This run uses the ASAP7 PDK with modified .lib files. The gates' delay, capacitance and power values were changed, so the results differ from those of the original ASAP7. The other PDK files (.lef, .gds, wire RC) are unchanged.

==> src/rtl/writeback_arbiter.sv <==
// writeback_arbiter: merges NUM_CH producer FIFOs onto one register-file write port via round-robin
module writeback_arbiter #(
  parameter int CORE = 0,
  parameter int DATA_WIDTH = 32,
  parameter int NUM_CH = 3,
  parameter int FIFO_DEPTH = 4,
  parameter int SCAN_CYCLES_MIN = 0,
  parameter int SCAN_CYCLES_MAX = 1000
) (
  input  logic                         clock,
  input  logic                         reset,
  input  logic [NUM_CH-1:0]            ch_valid,
  output logic [NUM_CH-1:0]            ch_ready,
  input  logic [5*NUM_CH-1:0]          ch_reg,
  input  logic [DATA_WIDTH*NUM_CH-1:0] ch_data,
  output logic                         write,
  output logic [4:0]                   write_reg,
  output logic [DATA_WIDTH-1:0]        write_data,
  output logic [$clog2(NUM_CH)-1:0]    grant_ch,
  output logic [31:0]                  reg_pending,
  input  logic                         scan
);
  localparam int GW = $clog2(NUM_CH);
  localparam int AW = $clog2(FIFO_DEPTH);
  logic [4:0]            q_reg  [NUM_CH][FIFO_DEPTH];
  logic [DATA_WIDTH-1:0] q_data [NUM_CH][FIFO_DEPTH];
  logic [AW-1:0]         rd_ptr [NUM_CH];
  logic [AW-1:0]         wr_ptr [NUM_CH];
  logic [AW:0]           count  [NUM_CH];
  logic [NUM_CH-1:0]     push, pop, nonempty;
  logic [GW-1:0]         rr_ptr, gnt, idx;
  logic [AW-1:0]         off;
  logic                  any;
  logic [31:0]           cycles;

  always_comb
    for (int i = 0; i < NUM_CH; i++) begin
      ch_ready[i] = count[i] != (AW+1)'(FIFO_DEPTH);
      nonempty[i] = count[i] != '0;
      push[i] = ch_valid[i] & ch_ready[i] & (ch_reg[5*i +: 5] != 5'd0);
    end

  // scan from farthest to nearest so the channel closest after rr_ptr wins
  always_comb begin
    gnt = '0;
    idx = '0;
    any = 1'b0;
    for (int k = NUM_CH; k >= 1; k--) begin
      idx = GW'((int'(rr_ptr) + k) % NUM_CH);
      if (nonempty[idx]) begin
        gnt = idx;
        any = 1'b1;
      end
    end
    pop = '0;
    pop[gnt] = any;
  end

  always_ff @(posedge clock or negedge reset)
    if (!reset)
      for (int i = 0; i < NUM_CH; i++) begin
        rd_ptr[i] <= '0;
        wr_ptr[i] <= '0;
        count[i] <= '0;
      end
    else
      for (int i = 0; i < NUM_CH; i++) begin
        if (push[i]) wr_ptr[i] <= wr_ptr[i] + 1'b1;
        if (pop[i]) rd_ptr[i] <= rd_ptr[i] + 1'b1;
        count[i] <= count[i] + (AW+1)'(push[i]) - (AW+1)'(pop[i]);
      end

  always_ff @(posedge clock)
    for (int i = 0; i < NUM_CH; i++)
      if (push[i]) begin
        q_reg[i][wr_ptr[i]] <= ch_reg[5*i +: 5];
        q_data[i][wr_ptr[i]] <= ch_data[DATA_WIDTH*i +: DATA_WIDTH];
      end

  always_ff @(posedge clock or negedge reset)
    if (!reset) begin
      write <= 1'b0;
      write_reg <= '0;
      write_data <= '0;
      grant_ch <= '0;
      rr_ptr <= GW'(NUM_CH - 1);
      cycles <= '0;
    end else begin
      cycles <= cycles + 1'b1;
      write <= any;
      if (any) begin
        write_reg <= q_reg[gnt][rd_ptr[gnt]];
        write_data <= q_data[gnt][rd_ptr[gnt]];
        grant_ch <= gnt;
        rr_ptr <= gnt;
      end
    end

  always_comb begin
    reg_pending = '0;
    off = '0;
    for (int i = 0; i < NUM_CH; i++)
      for (int j = 0; j < FIFO_DEPTH; j++) begin
        off = AW'(j) - rd_ptr[i];
        if ({1'b0, off} < count[i]) reg_pending[q_reg[i][j]] = 1'b1;
      end
    if (write) reg_pending[write_reg] = 1'b1;
    reg_pending[0] = 1'b0;
  end

`ifndef SYNTHESIS
  always_ff @(posedge clock)
    if (scan && cycles >= 32'(SCAN_CYCLES_MIN) && cycles <= 32'(SCAN_CYCLES_MAX)) begin
      $display("core %0d cycle %0d grant_ch %0d write %b write_reg %0d write_data %h",
               CORE, cycles, grant_ch, write, write_reg, write_data);
      for (int i = 0; i < NUM_CH; i++)
        $display("core %0d ch%0d valid %b ready %b occ %0d", CORE, i, ch_valid[i], ch_ready[i], count[i]);
    end
`endif
endmodule
==> config.mk <==
export PLATFORM = asap7
export DESIGN_NAME = writeback_arbiter
export DESIGN_NICKNAME = d
export VERILOG_FILES = /design/src/rtl/writeback_arbiter.sv
export SDC_FILE = /design/constraint.sdc
export NUM_CORES = 1
export LEC_CHECK = 0
export BC_NLDM_LIB_FILES = /design/modified/asap7sc7p5t_AO_RVT_FF_nldm_211120.lib /design/modified/asap7sc7p5t_INVBUF_RVT_FF_nldm_220122.lib /design/modified/asap7sc7p5t_OA_RVT_FF_nldm_211120.lib /design/modified/asap7sc7p5t_SIMPLE_RVT_FF_nldm_211120.lib /design/modified/asap7sc7p5t_SEQ_RVT_FF_nldm_220123.lib
export BUFFER_PORTS_ARGS = -buffer_cell BUFx2_ASAP7_75t_R
export CAP_MARGIN = 20
export CORE_UTILIZATION = 61
export CORNER = BC
export CTS_BUF_LIST = BUFx4_ASAP7_75t_R BUFx8_ASAP7_75t_R
export CTS_CLUSTER_SIZE = 14
export DETAILED_ROUTE_END_ITERATION = 6
export PLACE_DENSITY = 0.82
export REMOVE_ABC_BUFFERS = 1
export SLEW_MARGIN = 20
export SYNTH_ARGS = -nofsm -noshare
export SYNTH_HDL_FRONTEND = slang
export SYNTH_SLANG_ARGS = --single-unit
==> constraint.sdc <==
# times in ps, capacitances in fF
create_clock -name clock -period 440 [get_ports clock]
set_input_delay 88 -clock clock [delete_from_list [all_inputs] [get_ports clock]]
set_output_delay 88 -clock clock [all_outputs]
set_load 0.5 [all_outputs]
==> asap7_excerpts/config.mk <==
# From asap7/config.mk (excerpt)
# A value set with ?= is a default, which the design's own settings replace.
export DONT_USE_CELLS          = *x1p*_ASAP7* *xp*_ASAP7*
export DONT_USE_CELLS          += SDF* ICG*
export IO_PLACER_H             ?= M4
export IO_PLACER_V             ?= M5
export MIN_ROUTING_LAYER       ?= M2
export MIN_CLK_ROUTING_LAYER   ?= M4
export MAX_ROUTING_LAYER       ?= M7
==> asap7_excerpts/tech.lef <==
# From asap7/lef/asap7_tech_1x_201209.lef (excerpt)
LAYER M2
  TYPE ROUTING ;
  DIRECTION HORIZONTAL ;
  WIDTH 0.018 ;
  PITCH 0.045 0.036 ;
END M2
LAYER M3
  TYPE ROUTING ;
  DIRECTION VERTICAL ;
  PITCH 0.036 ;
  WIDTH 0.018 ;
END M3
LAYER M4
  TYPE ROUTING ;
  DIRECTION HORIZONTAL ;
  PITCH 0.048 ;
  WIDTH 0.024 ;
END M4
LAYER M5
  TYPE ROUTING ;
  DIRECTION VERTICAL ;
  PITCH 0.048 ;
  WIDTH 0.024 ;
END M5
LAYER M6
  TYPE ROUTING ;
  DIRECTION HORIZONTAL ;
  PITCH 0.064 ;
  WIDTH 0.032 ;
END M6
LAYER M7
  TYPE ROUTING ;
  DIRECTION VERTICAL ;
  PITCH 0.064 ;
  WIDTH 0.032 ;
  TYPE ROUTING ;
  DIRECTION VERTICAL ;
END M7
# From asap7/lef/asap7sc7p5t_28_R_1x_220121a.lef (excerpt)
SITE asap7sc7p5t
  CLASS CORE ;
  SIZE 0.054 BY 0.270 ;
END asap7sc7p5t
==> asap7_excerpts/setRC.tcl <==
# From asap7/setRC.tcl (excerpt)
# Resistance in kohm and capacitance in fF, per um of wire. Final timing uses extracted values instead.
set_layer_rc -layer M2 -resistance 4.62311E-02 -capacitance 1.84542E-01
set_layer_rc -layer M3 -resistance 3.63251E-02 -capacitance 1.53955E-01
set_layer_rc -layer M4 -resistance 2.03083E-02 -capacitance 1.89434E-01
set_layer_rc -layer M5 -resistance 1.93005E-02 -capacitance 1.71593E-01
set_layer_rc -layer M6 -resistance 1.18619E-02 -capacitance 1.76146E-01
set_layer_rc -layer M7 -resistance 1.25311E-02 -capacitance 1.47030E-01
set_wire_rc -signal -resistance 3.23151E-02 -capacitance 1.73323E-01
set_wire_rc -clock -resistance 5.13971E-02 -capacitance 1.44549E-01
==> asap7_excerpts/modified/cells.lib <==
/* modified .lib: these are not the original PDK's values */
/* Excerpt of the modified library that the flow read. It holds, for a selection of cell families,
   the type with the most total area after synthesis (run 1). It also covers part of the worst setup
   path after layout (run 1). Delay tables are given for some arcs of that path, cut to the rows and
   columns near its slews and loads. Of an arc's conditions, only those that set its delay on the
   path are kept. The other tables are samples, cut to their first index points. Units and nominal
   conditions, the same in each file, are given once. Everything else is left out. */
/* /design/modified/asap7sc7p5t_AO_RVT_FF_nldm_211120.lib (modified) */
library (asap7sc7p5t_AO_RVT_FF_nldm_211120) {
  delay_model : table_lookup;
  capacitive_load_unit (1,ff);
  leakage_power_unit : "1pW";
  time_unit : "1ps";
  voltage_unit : "1V";
  nom_voltage : 0.77;
  lu_table_template (delay_template_7x7_x1) {
    variable_1 : input_net_transition;
    variable_2 : total_output_net_capacitance;
  }
  power_lut_template (power_template_7x7_x1) {
    variable_1 : input_transition_time;
    variable_2 : total_output_net_capacitance;
  }
  cell (AO21x1_ASAP7_75t_R) {
    area : 0.08748;
    leakage_power () {
      value : 62.3315;
    }
    pin (Y) {
      direction : output;
      function : "(A1 * A2) + (B)";
      timing () {
        related_pin : "B";
        timing_sense : positive_unate;
        timing_type : combinational;
        when : "(!A1 * A2)";
        cell_rise (delay_template_7x7_x1) {
          index_1 ("5, 10, 20, 40");
          index_2 ("0.72, 1.44");
          values ( \
            "8.2744, 9.98216", \
            "9.46544, 11.1507", \
            "11.1626, 12.8828", \
            "13.4359, 15.1636" \
          );
        }
      }
      internal_power () {
        related_pin : "B";
        when : "(!A1 * !A2)";
        rise_power (power_template_7x7_x1) {
          index_1 ("5, 10");
          index_2 ("0.72, 1.44, 2.88");
          values ( \
            "0.100896, 0.105643, 0.109759", \
            "0.0960514, 0.0999572, 0.104218" \
          );
        }
      }
    }
    pin (A1) {
      direction : input;
      capacitance : 0.74401;
    }
    pin (A2) {
      direction : input;
      capacitance : 0.761008;
    }
    pin (B) {
      direction : input;
      capacitance : 0.761356;
    }
  }
  cell (AOI21x1_ASAP7_75t_R) {
    area : 0.11664;
    pin (Y) {
      direction : output;
      function : "(!A1 * !B) + (!A2 * !B)";
      timing () {
        related_pin : "B";
        timing_sense : negative_unate;
        timing_type : combinational;
        when : "(A1 * !A2)";
        cell_rise (delay_template_7x7_x1) {
          index_1 ("40, 80");
          index_2 ("0.36, 0.72, 1.44");
          values ( \
            "10.3539, 11.7221, 14.2567", \
            "13.428, 15.2232, 18.4219" \
          );
        }
      }
    }
    pin (A1) {
      direction : input;
      capacitance : 1.48775;
    }
    pin (A2) {
      direction : input;
      capacitance : 1.30772;
    }
    pin (B) {
      direction : input;
      capacitance : 1.48994;
    }
  }
}
/* /design/modified/asap7sc7p5t_INVBUF_RVT_FF_nldm_220122.lib (modified) */
library (asap7sc7p5t_INVBUF_RVT_FF_nldm_211120) {
  lu_table_template (delay_template_7x7_x1) {
    variable_1 : input_net_transition;
    variable_2 : total_output_net_capacitance;
  }
  cell (BUFx2_ASAP7_75t_R) {
    area : 0.0729;
    leakage_power () {
      value : 136.556;
    }
    pin (Y) {
      direction : output;
      function : "A";
    }
    pin (A) {
      direction : input;
      capacitance : 0.83094;
    }
  }
  cell (BUFx3_ASAP7_75t_R) {
    area : 0.08748;
    pin (Y) {
      direction : output;
      function : "A";
      timing () {
        related_pin : "A";
        timing_sense : positive_unate;
        timing_type : combinational;
        cell_fall (delay_template_7x7_x1) {
          index_1 ("80, 160");
          index_2 ("11.52, 23.04, 46.08");
          values ( \
            "31.0101, 38.5507, 53.2587", \
            "38.9046, 46.491, 61.0979" \
          );
        }
      }
    }
    pin (A) {
      direction : input;
      capacitance : 0.998659;
    }
  }
  cell (INVx1_ASAP7_75t_R) {
    area : 0.04374;
    leakage_power () {
      value : 45.3365;
    }
    pin (Y) {
      direction : output;
      function : "!A";
      timing () {
        related_pin : "A";
        timing_sense : negative_unate;
        timing_type : combinational;
        cell_rise (delay_template_7x7_x1) {
          index_1 ("5, 10, 20");
          index_2 ("0.72, 1.44, 2.88");
          values ( \
            "3.91253, 5.40021, 8.31334", \
            "5.02593, 6.66703, 9.56703", \
            "6.60162, 8.7815, 12.2165" \
          );
        }
      }
    }
    pin (A) {
      direction : input;
      capacitance : 0.758925;
    }
  }
}
/* /design/modified/asap7sc7p5t_OA_RVT_FF_nldm_211120.lib (modified) */
library (asap7sc7p5t_OA_RVT_FF_nldm_211120) {
  lu_table_template (delay_template_7x7_x1) {
    variable_1 : input_net_transition;
    variable_2 : total_output_net_capacitance;
  }
  cell (OA21x2_ASAP7_75t_R) {
    area : 0.10206;
    leakage_power () {
      value : 95.8983;
    }
    pin (Y) {
      direction : output;
      function : "(A1 * B) + (A2 * B)";
      timing () {
        related_pin : "A1";
        timing_sense : positive_unate;
        timing_type : combinational;
        cell_rise (delay_template_7x7_x1) {
          index_1 ("5, 10, 20");
          index_2 ("1.44, 2.88, 5.76");
          values ( \
            "14.9911, 17.4166, 21.5714", \
            "16.3919, 18.818, 22.9695", \
            "19.0775, 21.4786, 25.6217" \
          );
        }
      }
    }
    pin (A1) {
      direction : input;
      capacitance : 0.791497;
    }
    pin (A2) {
      direction : input;
      capacitance : 0.830067;
    }
    pin (B) {
      direction : input;
      capacitance : 0.814491;
    }
  }
}
/* /design/modified/asap7sc7p5t_SIMPLE_RVT_FF_nldm_211120.lib (modified) */
library (asap7sc7p5t_SIMPLE_RVT_FF_nldm_250407) {
  lu_table_template (delay_template_7x7) {
    variable_1 : input_net_transition;
    variable_2 : total_output_net_capacitance;
  }
  power_lut_template (power_template_7x7) {
    variable_1 : input_transition_time;
    variable_2 : total_output_net_capacitance;
  }
  cell (AND3x1_ASAP7_75t_R) {
    area : 0.08748;
    cell_leakage_power : 58.6789;
    leakage_power () {
      value : 58.6789;
    }
    pin (Y) {
      direction : output;
      function : "(A * B * C)";
    }
    pin (A) {
      direction : input;
      capacitance : 0.862385;
    }
    pin (B) {
      direction : input;
      capacitance : 0.80843;
    }
    pin (C) {
      direction : input;
      capacitance : 0.85195;
    }
  }
  cell (AND3x4_ASAP7_75t_R) {
    area : 0.20412;
    pin (Y) {
      direction : output;
      function : "(A * B * C)";
      timing () {
        related_pin : "B";
        timing_sense : positive_unate;
        timing_type : combinational;
        cell_fall (delay_template_7x7) {
          index_1 ("10, 20, 40, 80");
          index_2 ("23.04, 46.08");
          values ( \
            "30.091, 42.1567", \
            "33.0783, 45.1508", \
            "38.5366, 50.6134", \
            "46.7845, 58.9276" \
          );
        }
      }
    }
    pin (A) {
      direction : input;
      capacitance : 1.43254;
    }
    pin (B) {
      direction : input;
      capacitance : 1.37374;
    }
    pin (C) {
      direction : input;
      capacitance : 1.42057;
    }
  }
  cell (MAJx2_ASAP7_75t_R) {
    area : 0.13122;
    cell_leakage_power : 128.412;
    leakage_power () {
      value : 128.412;
    }
    pin (Y) {
      direction : output;
      function : "(A * B) + (A * C) + (B * C)";
      timing () {
        related_pin : "A";
        timing_sense : positive_unate;
        timing_type : combinational;
        cell_rise (delay_template_7x7) {
          index_1 ("5, 10");
          index_2 ("1.44, 2.88, 5.76");
          values ( \
            "20.095, 23.2039, 28.5224", \
            "21.8414, 24.9456, 30.2512" \
          );
        }
      }
    }
    pin (A) {
      direction : input;
      capacitance : 1.02314;
    }
    pin (B) {
      direction : input;
      capacitance : 1.93859;
    }
    pin (C) {
      direction : input;
      capacitance : 1.66944;
    }
  }
  cell (NAND2x1_ASAP7_75t_R) {
    area : 0.08748;
    cell_leakage_power : 52.5764;
    leakage_power () {
      value : 52.5764;
    }
    pin (Y) {
      direction : output;
      function : "(!A) + (!B)";
    }
    pin (A) {
      direction : input;
      capacitance : 1.15451;
    }
    pin (B) {
      direction : input;
      capacitance : 1.15619;
    }
  }
  cell (NAND3x1_ASAP7_75t_R) {
    area : 0.16038;
    pin (Y) {
      direction : output;
      function : "(!A) + (!B) + (!C)";
      timing () {
        related_pin : "B";
        timing_sense : negative_unate;
        timing_type : combinational;
        cell_rise (delay_template_7x7) {
          index_1 ("20, 40, 80");
          index_2 ("5.76, 11.52, 23.04");
          values ( \
            "25.7733, 39.9273, 67.9806", \
            "32.1475, 46.3081, 74.4156", \
            "42.9931, 59.1773, 87.3937" \
          );
        }
      }
    }
    pin (A) {
      direction : input;
      capacitance : 1.52013;
    }
    pin (B) {
      direction : input;
      capacitance : 1.4787;
    }
    pin (C) {
      direction : input;
      capacitance : 1.42675;
    }
  }
  cell (NOR2x1_ASAP7_75t_R) {
    area : 0.08748;
    cell_leakage_power : 37.6158;
    leakage_power () {
      value : 37.6158;
    }
    pin (Y) {
      direction : output;
      function : "(!A * !B)";
      timing () {
        related_pin : "A";
        timing_sense : negative_unate;
        timing_type : combinational;
        cell_rise (delay_template_7x7) {
          index_1 ("5, 10");
          index_2 ("0.72, 1.44, 2.88");
          values ( \
            "5.83477, 7.45926, 10.6366", \
            "6.88282, 8.55916, 11.7524" \
          );
        }
      }
      internal_power () {
        related_pin : "B";
        rise_power (power_template_7x7) {
          index_1 ("5, 10");
          index_2 ("0.72, 1.44");
          values ( \
            "0.460394, 0.471034", \
            "0.448564, 0.457388" \
          );
        }
      }
    }
    pin (A) {
      direction : input;
      capacitance : 1.59058;
    }
    pin (B) {
      direction : input;
      capacitance : 1.61212;
    }
  }
  cell (OR4x1_ASAP7_75t_R) {
    area : 0.10206;
    cell_leakage_power : 51.2176;
    leakage_power () {
      value : 51.2176;
    }
    pin (Y) {
      direction : output;
      function : "(A) + (B) + (C) + (D)";
      timing () {
        related_pin : "A";
        timing_sense : positive_unate;
        timing_type : combinational;
        cell_rise (delay_template_7x7) {
          index_1 ("5, 10, 20");
          index_2 ("0.72, 1.44");
          values ( \
            "7.04837, 8.50367", \
            "8.05546, 9.51251", \
            "9.4437, 10.9298" \
          );
        }
      }
    }
    pin (A) {
      direction : input;
      capacitance : 0.899994;
    }
    pin (B) {
      direction : input;
      capacitance : 0.840694;
    }
    pin (C) {
      direction : input;
      capacitance : 0.838898;
    }
    pin (D) {
      direction : input;
      capacitance : 0.863707;
    }
  }
  cell (TIEHIx1_ASAP7_75t_R) {
    area : 0.04374;
    cell_leakage_power : 1.23673;
    leakage_power () {
      value : 1.23673;
    }
    pin (H) {
      direction : output;
      function : "1";
    }
  }
  cell (XNOR2x2_ASAP7_75t_R) {
    area : 0.16038;
    cell_leakage_power : 149.734;
    leakage_power () {
      value : 149.734;
    }
    pin (Y) {
      direction : output;
      function : "(A * B) + (!A * !B)";
      timing () {
        related_pin : "A";
        timing_sense : non_unate;
        timing_type : combinational;
        cell_rise (delay_template_7x7) {
          index_1 ("5, 10");
          index_2 ("1.44, 2.88, 5.76");
          values ( \
            "27.5779, 30.5936, 36.0078", \
            "29.1146, 32.1375, 37.5462" \
          );
        }
      }
    }
    pin (A) {
      direction : input;
      capacitance : 1.53678;
    }
    pin (B) {
      direction : input;
      capacitance : 1.44036;
    }
  }
}
/* /design/modified/asap7sc7p5t_SEQ_RVT_FF_nldm_220123.lib (modified) */
library (asap7sc7p5t_SEQ_RVT_FF_nldm_220123) {
  lu_table_template (delay_template_7x7) {
    variable_1 : input_net_transition;
    variable_2 : total_output_net_capacitance;
  }
  power_lut_template (passive_power_template_7x1) {
    variable_1 : input_transition_time;
  }
  cell (DFFASRHQNx1_ASAP7_75t_R) {
    area : 0.37908;
    pin (QN) {
      direction : output;
      function : "IQN";
      timing () {
        related_pin : "CLK";
        timing_sense : non_unate;
        timing_type : rising_edge;
        cell_fall (delay_template_7x7) {
          index_1 ("10, 20, 40");
          index_2 ("2.88, 5.76, 11.52, 23.04");
          values ( \
            "56.5046, 67.7721, 85.9483, 118.368", \
            "59.7859, 71.0541, 89.2271, 121.64", \
            "64.6269, 75.9042, 94.0884, 126.541" \
          );
        }
      }
    }
    pin (CLK) {
      direction : input;
      capacitance : 0.56353;
    }
    pin (D) {
      direction : input;
      capacitance : 0.69824;
    }
    pin (RESETN) {
      direction : input;
      capacitance : 0.899258;
    }
    pin (SETN) {
      direction : input;
      capacitance : 1.3042;
    }
    ff (IQN,IQNN) {
      clear : "!SETN";
      clocked_on : "CLK";
      next_state : "!D";
      preset : "!RESETN";
    }
  }
  cell (DFFHQNx1_ASAP7_75t_R) {
    area : 0.2916;
    leakage_power () {
      value : 147.684;
    }
    pin (QN) {
      direction : output;
      function : "IQN";
    }
    pin (CLK) {
      direction : input;
      capacitance : 0.584651;
      internal_power () {
        when : "(!D * !QN)";
        fall_power (passive_power_template_7x1) {
          index_1 ("5, 10");
          values ( \
            "0.751836, 0.745767" \
          );
        }
      }
    }
    pin (D) {
      direction : input;
      capacitance : 0.695912;
    }
    ff (IQN,IQNN) {
      clocked_on : "CLK";
      next_state : "!D";
    }
  }
}
Results with the modified .lib:
* Cells and area after synthesis (run 1), for the excerpt's cell types
Cells by type:
- DFFHQNx1 | count 444, total area 129.470 um2
- AO21x1 | count 534, total area 46.714 um2
- NOR2x1 | count 460, total area 40.241 um2
- DFFASRHQNx1 | count 62, total area 23.503 um2
- AOI21x1 | count 108, total area 12.597 um2
- BUFx2 | count 167, total area 12.174 um2
- AND3x1 | count 124, total area 10.848 um2
- INVx1 | count 227, total area 9.929 um2
- NAND2x1 | count 111, total area 9.710 um2
- OA21x2 | count 46, total area 4.695 um2
- BUFx3 | count 49, total area 4.287 um2
- XNOR2x2 | count 21, total area 3.368 um2
- OR4x1 | count 29, total area 2.960 um2
- AND3x4 | count 3, total area 0.612 um2
- MAJx2 | count 4, total area 0.525 um2
- NAND3x1 | count 2, total area 0.321 um2
- TIEHIx1 | count 1, total area 0.044 um2
- other types (29) | count 564, total area 72.040 um2
- all cells | count 2956, total area 384.037 um2

* Cell delays on the worst setup path of the routed design (run 1)
Extracted parasitics: loads include the wires, and delays are computed at the effective capacitance, not at the whole load.
Launch: kind register to register, clock arrival at the launching flip-flop 60.5 ps
Arcs:
- DFFASRHQNx1 | arc CLK -> QN, edges rise -> fall, wire delay to the input 0.0 ps, input transition 12.1 ps, load 10.82 fF, cell delay 83.5 ps, arrival at the output 144.0 ps
- NAND3x1 | arc B -> Y, edges fall -> rise, wire delay to the input 1.7 ps, input transition 79.9 ps, load 6.06 fF, cell delay 43.7 ps, arrival at the output 189.4 ps
- NAND2x1 | arc B -> Y, edges rise -> fall, wire delay to the input 0.3 ps, input transition 52.2 ps, load 3.52 fF, cell delay 18.8 ps, arrival at the output 208.5 ps
- AND3x4 | arc B -> Y, edges fall -> fall, wire delay to the input 0.2 ps, input transition 26.4 ps, load 44.55 fF, cell delay 37.7 ps, arrival at the output 246.4 ps
- BUFx6f | arc A -> Y, edges fall -> fall, wire delay to the input 18.0 ps, input transition 80.2 ps, load 31.02 fF, cell delay 29.7 ps, arrival at the output 294.1 ps
- BUFx24 | arc A -> Y, edges fall -> fall, wire delay to the input 7.4 ps, input transition 36.4 ps, load 64.84 fF, cell delay 23.0 ps, arrival at the output 324.5 ps
- BUFx3 | arc A -> Y, edges fall -> fall, wire delay to the input 47.5 ps, input transition 151.0 ps, load 23.11 fF, cell delay 42.8 ps, arrival at the output 414.8 ps
- AOI21x1 | arc B -> Y, edges fall -> rise, wire delay to the input 5.6 ps, input transition 42.6 ps, load 1.09 fF, cell delay 13.3 ps, arrival at the output 433.6 ps
- AO221x1 | arc B2 -> Y, edges rise -> rise, wire delay to the input 0.2 ps, input transition 16.0 ps, load 0.91 fF, cell delay 15.5 ps, arrival at the output 449.3 ps
- AO33x2 | arc B1 -> Y, edges rise -> rise, wire delay to the input 0.1 ps, input transition 9.0 ps, load 1.24 fF, cell delay 17.5 ps, arrival at the output 466.8 ps
- AO21x1 | arc B -> Y, edges rise -> rise, wire delay to the input 0.2 ps, input transition 10.1 ps, load 0.92 fF, cell delay 9.9 ps, arrival at the output 477.0 ps
At the end point: arrival time 477.1 ps, data required time 483.1 ps, path slack 6.1 ps

Results with the modified .lib:
==> metrics, run 1 <==
Placer Congestion 0.744; relative slew slack 33.1%; crit-path max cell delay 84 ps; critical path cell sequence NAND3x1 > NAND2x1 > AND3x4 > BUFx6f > BUFx24 > BUFx3 > AOI21x1 > AO221x1 > AO33x2 > AO21x1; vias 30.4k; vias in the first global route 27.1k; Post-route DRC 0; Syn Area/Cell 0.130 um^2; Startpoint Class register; DRT Wirelength 10200 um; Initial Utilization 61.7%; number of synthesized register bits 506; worst hold start ch_data[25]; Port Buffer Count 189; Hold Path Depth 2; final core utilization 65.2%; top cell type by total area after synthesis DFFHQNx1; clock-pin slew on the worst setup and hold paths 13 ps; WL/cell 3.09 um; first-pass GRT wire length 14900 um; Die Y-Extent 27.1 um; Setup TNS 0 ps; CTS Hold Bufs 0; Final period util 98.6%; dpl cells 3208; DR pass1 iterations 5; top achievable clock speed 2.30 GHz; full die area 734 um^2; H-tree depth 2; WP data arrival 477 ps; CTS tree built; CP Class reg -> reg; cts repair resizes 0; Max clock buf depth 3; Main synth FF type DFFHQNx1; diode count 0; post-DP HPWL 6860 um; Async SR Flop Fraction 12.3%; final non-filler cell total 3296; CP max stage cell DFFASRHQNx1; Post-CTS Setup Bufs 0; Worst Reg-to-Reg Cells 10; Synth cell types 46; worst hold endpoint q_data[0][25]$_DFFE_PP_; row count 92; unrepaired setup endpoints after global routing false; Worst Tran Pin Value 214 ps; fin nets 3196; Fin Clk Skew 6.97 ps; maximum number of pins on one net before global-route repair 84; core area 622 um^2; wl on M2 3050 um; status completed; largest cells by area after synthesis DFFHQNx1 (34%), AO21x1 (12%), NOR2x1 (10%), AO221x1 (6.9%), DFFASRHQNx1 (6.1%); Cells after Synth 2956; Req. time, crit path 483 ps; DR WL M4 1660 um; worst hold slack 36.6 ps; yosys warns 3; Area Growth Syn to Fin 5.63%; final hold vios 0; cell area after synthesis 384 um^2; Worst R2R End write_data[16]$_DFFE_PN0P_; Max Cap Violations 0; Ports 192; Initial DRC Count 1414; M3 routed WL 4740 um; total global routing overflow 0; register area share after synthesis 39.8%; layout cell share with drive strength beyond 1 18.1%; FF-to-FF Start count[3]$_DFF_PN0_; commonest non-fill, non-tap cell in the layout AO21x1; Max Fanout on Critical Path 59; die width 27.1 um; CTS root buf BUFx8; Reg2Reg Setup Slack 6 ps; DRT antenna net count 0; Hold WC Path Type in -> reg; max-slew violations 0; Worst setup EP type register; total track usage 16.0%; post-synth top area share 33.7%; clock sink total 506; Setup violations, final 0; Worst-Skew Late Latency 61 ps; Via density 9.24; CTS Buf Count 45; minimum clock period 434 ps; commonest cells after routing, fill and taps aside AO21x1 (534), NOR2x1 (460), DFFHQNx1 (444); max reg flops 384
==> logic make-up (layout without fill, tap and decap cells) <==
group | after synthesis | in the layout | share of synthesized area, %
compound gates | 1094 | 1094 | 31.4
buf+inv | 458 | 553 | 7.37
simple gates | 867 | 867 | 20.2
fa+ha+maj | 6 | 6 | 0.243
xor+xnor | 23 | 23 | 0.961
flops | 506 | 506 | 39.8
other cells | 2 | 63 | 0.0228
==> critical path: cells and delay by family (launching register included) <==
family	cells	cell delay, ps
compound gates	4	56
simple gates	3	100
flops	1	84
buf+inv	3	95
==> metal layers <==
metal | GRT usage [%] | vias up | share of wire (%)
M1 | - | 10700 | -
M2 | 34.4 | 15700 | 30
M3 | 32.3 | 3156 | 47
M4 | 5.75 | 723 | 16
M5 | 5.65 | 119 | 6.2
M6 | 0.0170 | 16 | 0.69
M7 | 0.297 | - | 0.23
==> worst max-delay path by stage <==
stage,startpoint,to,cells past startpoint
after floorplan,count[7]$_DFF_PN0_,count[2]$_DFF_PN0_,8
after global placement,count[7]$_DFF_PN0_,write_data[16]$_DFFE_PN0P_,9
after detailed placement,count[7]$_DFF_PN0_,count[8]$_DFF_PN0_,7
after CTS,count[1]$_DFF_PN0_,reg_pending[1],8
after global routing,count[3]$_DFF_PN0_,write_data[16]$_DFFE_PN0P_,10
final,count[3]$_DFF_PN0_,write_data[16]$_DFFE_PN0P_,10
==> area by class of cell <==
| class | instances | area [um^2] |
|---|---|---|
| well taps | 184 | 5.37 |
| flip-flops and latches | 506 | 153 |
| fillers | 3136 | 217 |
| inverters | 228 | 9.99 |
| clock inverters | 25 | 1.21 |
| tie cells | 63 | 2.76 |
| repair buffers | 243 | 20.5 |
| multi-input cells | 1990 | 203 |
| clock buffers | 57 | 9.83 |
==> synthesized netlist by cell type, drive strengths merged (22+ instances only) <==
library cell    n
AO21          541
NOR2          460
DFFHQN        444
BUF           230
INV           228
AO221         190
AND3          128
NAND2         111
AOI21         108
AND2           72
AO32           69
DFFASRHQN      62
OA21           46
OA211          32
OAI22          31
AO22           30
AND4           29
OR4            29
AO33           22
==> metrics by stage <==
| step | cell area [um^2] | worst slack, ps |
|---|---|---|
| 2_1_floorplan | 368 | -250 |
| 4_1_cts | 404 | 15.0 |
| 3_3_place_gp | 393 | 39.4 |
| 6_report | 406 | 6.06 |
| 3_5_place_dp | 393 | 36.7 |
| 5_1_grt | 406 | 0.0938 |
Power of run 1 is not shown: default switching activity piles up to over one toggle a cycle in this logic, so the estimate is an artifact.
==> inputs of run 2 (changes only) <==
--- a/config.mk
+++ b/config.mk
@@ -5,6 +5,7 @@
 export SDC_FILE = /design/constraint.sdc
 export NUM_CORES = 1
 export LEC_CHECK = 0
+export ABC_AREA = 1
 export BC_NLDM_LIB_FILES = /design/modified/asap7sc7p5t_AO_RVT_FF_nldm_211120.lib /design/modified/asap7sc7p5t_INVBUF_RVT_FF_nldm_220122.lib /design/modified/asap7sc7p5t_OA_RVT_FF_nldm_211120.lib /design/modified/asap7sc7p5t_SIMPLE_RVT_FF_nldm_211120.lib /design/modified/asap7sc7p5t_SEQ_RVT_FF_nldm_220123.lib
 export BUFFER_PORTS_ARGS = -buffer_cell BUFx2_ASAP7_75t_R
 export CAP_MARGIN = 20
@@ -13,8 +14,7 @@
 export CTS_BUF_LIST = BUFx4_ASAP7_75t_R BUFx8_ASAP7_75t_R
 export CTS_CLUSTER_SIZE = 14
 export DETAILED_ROUTE_END_ITERATION = 6
-export PLACE_DENSITY = 0.82
-export REMOVE_ABC_BUFFERS = 1
+export PLACE_DENSITY = 0.88
 export SLEW_MARGIN = 20
 export SYNTH_ARGS = -nofsm -noshare
 export SYNTH_HDL_FRONTEND = slang
Results with the modified .lib:
==> run 2 against run 1 <==
Routed wire length up 4.7%. Flip-flop and latch count stayed put. Utilization increased by 0.24 points. Synthesized area up 11%. First-iteration DRC count fell by 46%. Global-route usage fell by 0.55 points. Critical path depth unchanged. Setup slack barely moved. Register-to-register slack better by 22 ps. Critical path type is now reg -> out. Largest cell class unchanged.
==> metrics, run 2 <==
crit-path max cell delay 73 ps; commonest cells after routing, fill and taps aside NOR2x1 (560), AO21x1 (511), DFFHQNx1 (444); Worst-Skew Late Latency 59 ps; Final period util 98.6%; status completed; core area 693 um^2; Worst Tran Pin Value 257 ps; Max Cap Violations 0; top-count cell post-synth NOR2x1; H-tree depth 2; WL/cell 2.67 um; yosys warns 3; Startpoint Class register; total track usage 15.5%; Synth top cells by count NOR2x1 (560), AO21x1 (511), DFFHQNx1 (444); top cell type by total area after synthesis DFFHQNx1; full die area 812 um^2; Via density 8.08; CP Class reg -> out; Die Y-Extent 28.5 um; DR pass1 iterations 4; min setup slack post-route 6.07 ps; Cells after Synth 3568; largest cells by area after synthesis DFFHQNx1 (30%), NOR2x1 (11%), AO21x1 (10%), NAND2x1 (8.6%), DFFASRHQNx1 (5.5%); diode count 0; fillers 3456; maximum number of pins on one net before global-route repair 88; first-pass GRT wire length 15700 um; number of synthesized register bits 506; CTS Buf Count 45; Synth cell types 41; Worst Reg-to-Reg Cells 11; CP max stage cell DFFASRHQNx1; Initial DRC Count 770; die width 28.5 um; max reg flops 384; top achievable clock speed 2.30 GHz; critical path cell sequence INVx1 > NAND2x1 > AO32x1 > NAND2x1 > INVx1 > NOR2x1 > AND2x2 > OR4x1 > OR4x1 > BUFx2; Area Growth Syn to Fin 5.89%; minimum clock period 434 ps; Placer Congestion 0.767; Max Fanout on Critical Path 10; Post-route DRC 0; Worst setup EP type primary output; relative slew slack 19.7%; commonest non-fill, non-tap cell in the layout NOR2x1; dpl ws 70.1 ps; Hold Path Depth 2; Max clock buf depth 3; final hold vios 0; Initial Utilization 61.8%; Ports 192; Syn Area/Cell 0.120 um^2; fin nets 3836; CTS Hold Bufs 0; clock sink total 506; row count 97; Main synth FF type DFFHQNx1; CTS root buf BUFx8; layout cell share with drive strength beyond 1 17.3%; Fin Clk Skew 5.18 ps; total global routing overflow 0; Setup violations, final 0; clock-pin slew on the worst setup and hold paths 13 ps; DRT antenna net count 0; CTS tree built; register area share after synthesis 35.7%; DRT Wirelength 10700 um; cts repair resizes 0; Setup TNS 0 ps; vias 32.3k; post-synth top area share 30.2%; cell area after synthesis 428 um^2; Port Buffer Count 189; unrepaired setup endpoints after global routing false; Async SR Flop Fraction 12.3%; WP data arrival 346 ps; post-DP HPWL 7300 um; Req. time, crit path 352 ps; vias in the first global route 28.5k; max-slew violations 0; Hold WC Path Type in -> reg
[run 2: changes by cell type in the layout (fill, tap and decap cells not counted), sizes merged, moves of 101 or more]
cell	delta
NAND2	+312
NOR2	+101
AO221	-156
OR2	+118
INV	+121
OAI21	+113
[run 2: kinds of logic (layout without fill, tap and decap cells)]
logic type	count (synthesis)	in the layout	synth area share [%]
AOI/OAI and AO/OA	1008	1008	25.5
DFF	506	506	35.7
adders and majority gates	2	2	0.0954
buffers and inverters	552	675	7.30
xor gates and xnor gates	22	22	0.824
and+or+nand+nor	1476	1476	30.6
other	2	63	0.0204
[run 2: worst max-delay path, delay by kind of cell (launching register included)]
kind,cells,cell delay [ps]
buffers and inverters,3,56
AOI/OAI and AO/OA,1,18
DFF,1,73
and+or+nand+nor,6,130
[run 2: per-layer routing]
metal | vias to the layer above | wire length (um) | track usage, % | share of wire [%]
M1 | 11900 | - | - | -
M2 | 16900 | 3280 | 33.7 | 31
M3 | 2846 | 5070 | 31.7 | 48
M4 | 583 | 1620 | 4.70 | 15
M5 | 47 | 617 | 5.16 | 5.8
M6 | 12 | 43 | 0.154 | 0.40
M7 | - | 23 | 0.375 | 0.22
[run 2: through the flow]
step / cells / hold WS (ps) / util (%) / instance area (um^2)
after floorplan: 3629 / 46.1 / - / 431
after global placement: 3912 / 48.6 / 63.8 / 442
after detailed placement: 3912 / 48.7 / 63.8 / 442
after CTS: 3994 / 34.2 / 65.4 / 453
after global routing: 3995 / 34.5 / 65.4 / 453
final: 3995 / 38.4 / 65.4 / 453
[run 2: path summary, 6_finish.rpt]
kind	startpoint	end	slack (ps)
worst max-delay path	rd_ptr[3]$_DFFE_PN0P_	reg_pending[7]	6
worst min-delay path	ch_data[65]	q_data[2][97]$_DFFE_PP_	38
worst max register to register	count[7]$_DFF_PN0_	write_reg[1]$_DFFE_PN0P_	28
worst min register to register	grant_ch[1]$_DFFE_PN0P_	grant_ch[1]$_DFFE_PN0P_	49
max in group asynchronous	reset	count[5]$_DFF_PN0_	304
min in group asynchronous	reset	write_data[5]$_DFFE_PN0P_	48
[run 2: layout make-up]
cell class	instances	area [um^2]	share of cell area (%)
multi-input cells	2508	244	53.8
flip-flops and latches	506	153	33.7
repair buffers	246	20.0	4.41
inverters	347	15.3	3.37
clock buffers	54	9.45	2.08
well taps	243	7.09	1.56
tie cells	63	2.76	0.608
clock inverters	28	1.74	0.383
[run 2: timing repair]
| item | 4_1_cts | 5_1_grt |
|---|---|---|
| endpoints found under the hold margin | 0 | 0 |
| endpoints found under the setup margin | 0 | 3 |
| setup buffers | 0 | 1 |
Power of run 2 is left out for the same reason.
==> inputs of run 3 (changes only) <==
--- a/config.mk
+++ b/config.mk
@@ -6,15 +6,17 @@
 export NUM_CORES = 1
 export LEC_CHECK = 0
 export ABC_AREA = 1
+export ABC_CLOCK_PERIOD_IN_PS = 440
 export BC_NLDM_LIB_FILES = /design/modified/asap7sc7p5t_AO_RVT_FF_nldm_211120.lib /design/modified/asap7sc7p5t_INVBUF_RVT_FF_nldm_220122.lib /design/modified/asap7sc7p5t_OA_RVT_FF_nldm_211120.lib /design/modified/asap7sc7p5t_SIMPLE_RVT_FF_nldm_211120.lib /design/modified/asap7sc7p5t_SEQ_RVT_FF_nldm_220123.lib
 export BUFFER_PORTS_ARGS = -buffer_cell BUFx2_ASAP7_75t_R
 export CAP_MARGIN = 20
-export CORE_UTILIZATION = 61
+export CORE_UTILIZATION = 63
 export CORNER = BC
 export CTS_BUF_LIST = BUFx4_ASAP7_75t_R BUFx8_ASAP7_75t_R
 export CTS_CLUSTER_SIZE = 14
 export DETAILED_ROUTE_END_ITERATION = 6
-export PLACE_DENSITY = 0.88
+export PLACE_DENSITY = 0.9
+export SETUP_SLACK_MARGIN = 30.0
 export SLEW_MARGIN = 20
 export SYNTH_ARGS = -nofsm -noshare
 export SYNTH_HDL_FRONTEND = slang
Results with the modified .lib:
==> run 3 against run 2 <==
The run now ends with slew limit, setup timing unresolved. Register-to-register slack worse by 28 ps. Global-route usage increased by 0.44 points. Cell count rose by 0.35%. Setup slack worse by 6.6 ps. Via count rose by 1.4%. Critical path depth is 1 higher. Die area decreased by 2.9%. Flip-flop and latch count stayed put. Clock-buffer cell count decreased by 1. Design area up 0.35%. Fmax down 1.5%. First-iteration DRC count fell by 2.6%. Largest cell class unchanged. Highest routed layer unchanged.
==> metrics, run 3 (synthesized netlist as in run 2, its figures left out) <==
total track usage 15.9%; Max Cap Violations 0; DRT Wirelength 10800 um; cell family with most CP delay simple AND/OR/NAND/NOR gates; diode count 0; core area 675 um^2; Setup violations, final 1; clock-pin slew on the worst setup and hold paths 12 ps; critical path cell sequence AND2x2 > NAND2x1 > AOI221x1 > INVx5 > BUFx6f > OR2x2 > INVx1 > AOI21x1 > AOI21x1 > AOI21x1 > AOI21x1; status finished with violations; post-DP HPWL 7410 um; CTS tree built; full die area 788 um^2; die width 28.1 um; max-slew violations 54; first-pass GRT wire length 15900 um; commonest cells after routing, fill and taps aside NOR2x1 (558), AO21x1 (511), DFFHQNx1 (444); Worst setup EP type register; grt M2 use 35.0%; CTS Hold Bufs 0; Max Fanout on Critical Path 84; H-tree depth 2; Port Buffer Count 189; CP dominant cell by count AOI21x1; fin nets 3854; M4 usage 4.54%; Worst Reg-to-Reg Cells 11; DRT antenna net count 0; dpl cells 3921; commonest non-fill, non-tap cell in the layout NOR2x1; Worst R2R End write_data[11]$_DFFE_PN0P_; Hold WC Path Type in -> async; Startpoint Class register; DR pass1 iterations 4; crit-path max cell delay 74 ps; total global routing overflow 0; Placer Congestion 0.728; min setup slack post-route -0.509 ps; Final period util 100%; GR Util M3 33.1%; FF-to-FF Start count[3]$_DFF_PN0_; failing checks slew limit, setup timing; maximum number of pins on one net before global-route repair 85; vias 32.7k; max reg flops 384; Reg2Reg Setup Slack -0.5 ps; CTS root buf BUFx8; final non-filler cell total 4009; Fin Clk Skew 5.67 ps; minimum clock period 441 ps; relative slew slack -39.3%; Initial DRC Count 750; row count 96; Post-route DRC 0; Placed Area 443 um^2; CP Class reg -> reg; unrepaired setup endpoints after global routing false; Ports 192; vias in the first global route 28.8k; Area Growth Syn to Fin 6.26%; Max clock buf depth 3; WL/cell 2.69 um; CTS Buf Count 44; Via density 8.16; Req. time, crit path 481 ps; final hold vios 0; Worst-Skew Late Latency 60 ps; top achievable clock speed 2.27 GHz; WP data arrival 481 ps; gr busiest metal M2; post-layout instance area 455 um^2; crit path buf inv count 3; Worst Tran Pin Value 446 ps; Initial Utilization 63.5%; CP max stage cell DFFASRHQNx1; Die Y-Extent 28.1 um; clock sink total 506; layout cell share with drive strength beyond 1 17.7%
-- run 3: cell type report --
type / instances / area, um^2
tap: 241 / 7.03
timing repair buffer: 265 / 22.1
fill: 3313 / 220
clock inverter: 26 / 1.28
sequential: 506 / 153
multi-input combinational: 2508 / 244
tie: 63 / 2.76
clock buffer: 53 / 9.27
inverter: 347 / 15.3
-- run 3: worst max-delay path by stage --
| stage | end | slack, ps | startpoint | cells after the start |
|---|---|---|---|---|
| 6_report | write_data[11]$_DFFE_PN0P_ | -0.5 | count[3]$_DFF_PN0_ | 11 |
| 5_1_grt | reg_pending[27] | 31 | rd_ptr[0]$_DFFE_PN0P_ | 9 |
| 4_1_cts | reg_pending[2] | 29 | count[4]$_DFF_PN0_ | 10 |
| 3_5_place_dp | write_data[2]$_DFFE_PN0P_ | 60 | count[3]$_DFF_PN0_ | 12 |
| 3_3_place_gp | write_data[2]$_DFFE_PN0P_ | 63 | count[3]$_DFF_PN0_ | 12 |
| 2_1_floorplan | count[2]$_DFF_PN0_ | 110 | count[3]$_DFF_PN0_ | 10 |
-- run 3: what timing repair did --
item,in CTS,in global routing
setup buffers,4,5
endpoints found under the setup margin,15,14
cloned,0,0
resized for setup,0,3
-- run 3: routing by layer --
metal | vias to the layer above | wire length [um]
M3 | 3110 | 5220
M5 | 70 | 546
M2 | 17000 | 3240
M7 | - | 6
M4 | 580 | 1680
M1 | 12000 | -
M6 | 2 | 85
-- run 3: worst reg2reg max path, stage delays in order (launching register included) --
cell and delay, ps:
DFFASRHQNx1 74, AND2x2 29, NAND2x1 15, AOI221x1 25, INVx5 17, BUFx6f 37
OR2x2 182, INVx1 7, AOI21x1 6, AOI21x1 13, AOI21x1 8, AOI21x1 9
-- run 3: per-stage QoR --
stage	hold WS, ps	setup TNS [ps]	util, %	worst slack (ps)
floorplan	46.1	0	-	110
global placement	48.5	0	65.7	62.8
detailed placement	48.1	0	65.7	59.5
CTS	33.9	0	67.3	28.8
global route	34.0	0	67.4	30.6
finish	33.8	-0.509	67.4	-0.509
Power of run 3 is left out for the same reason.
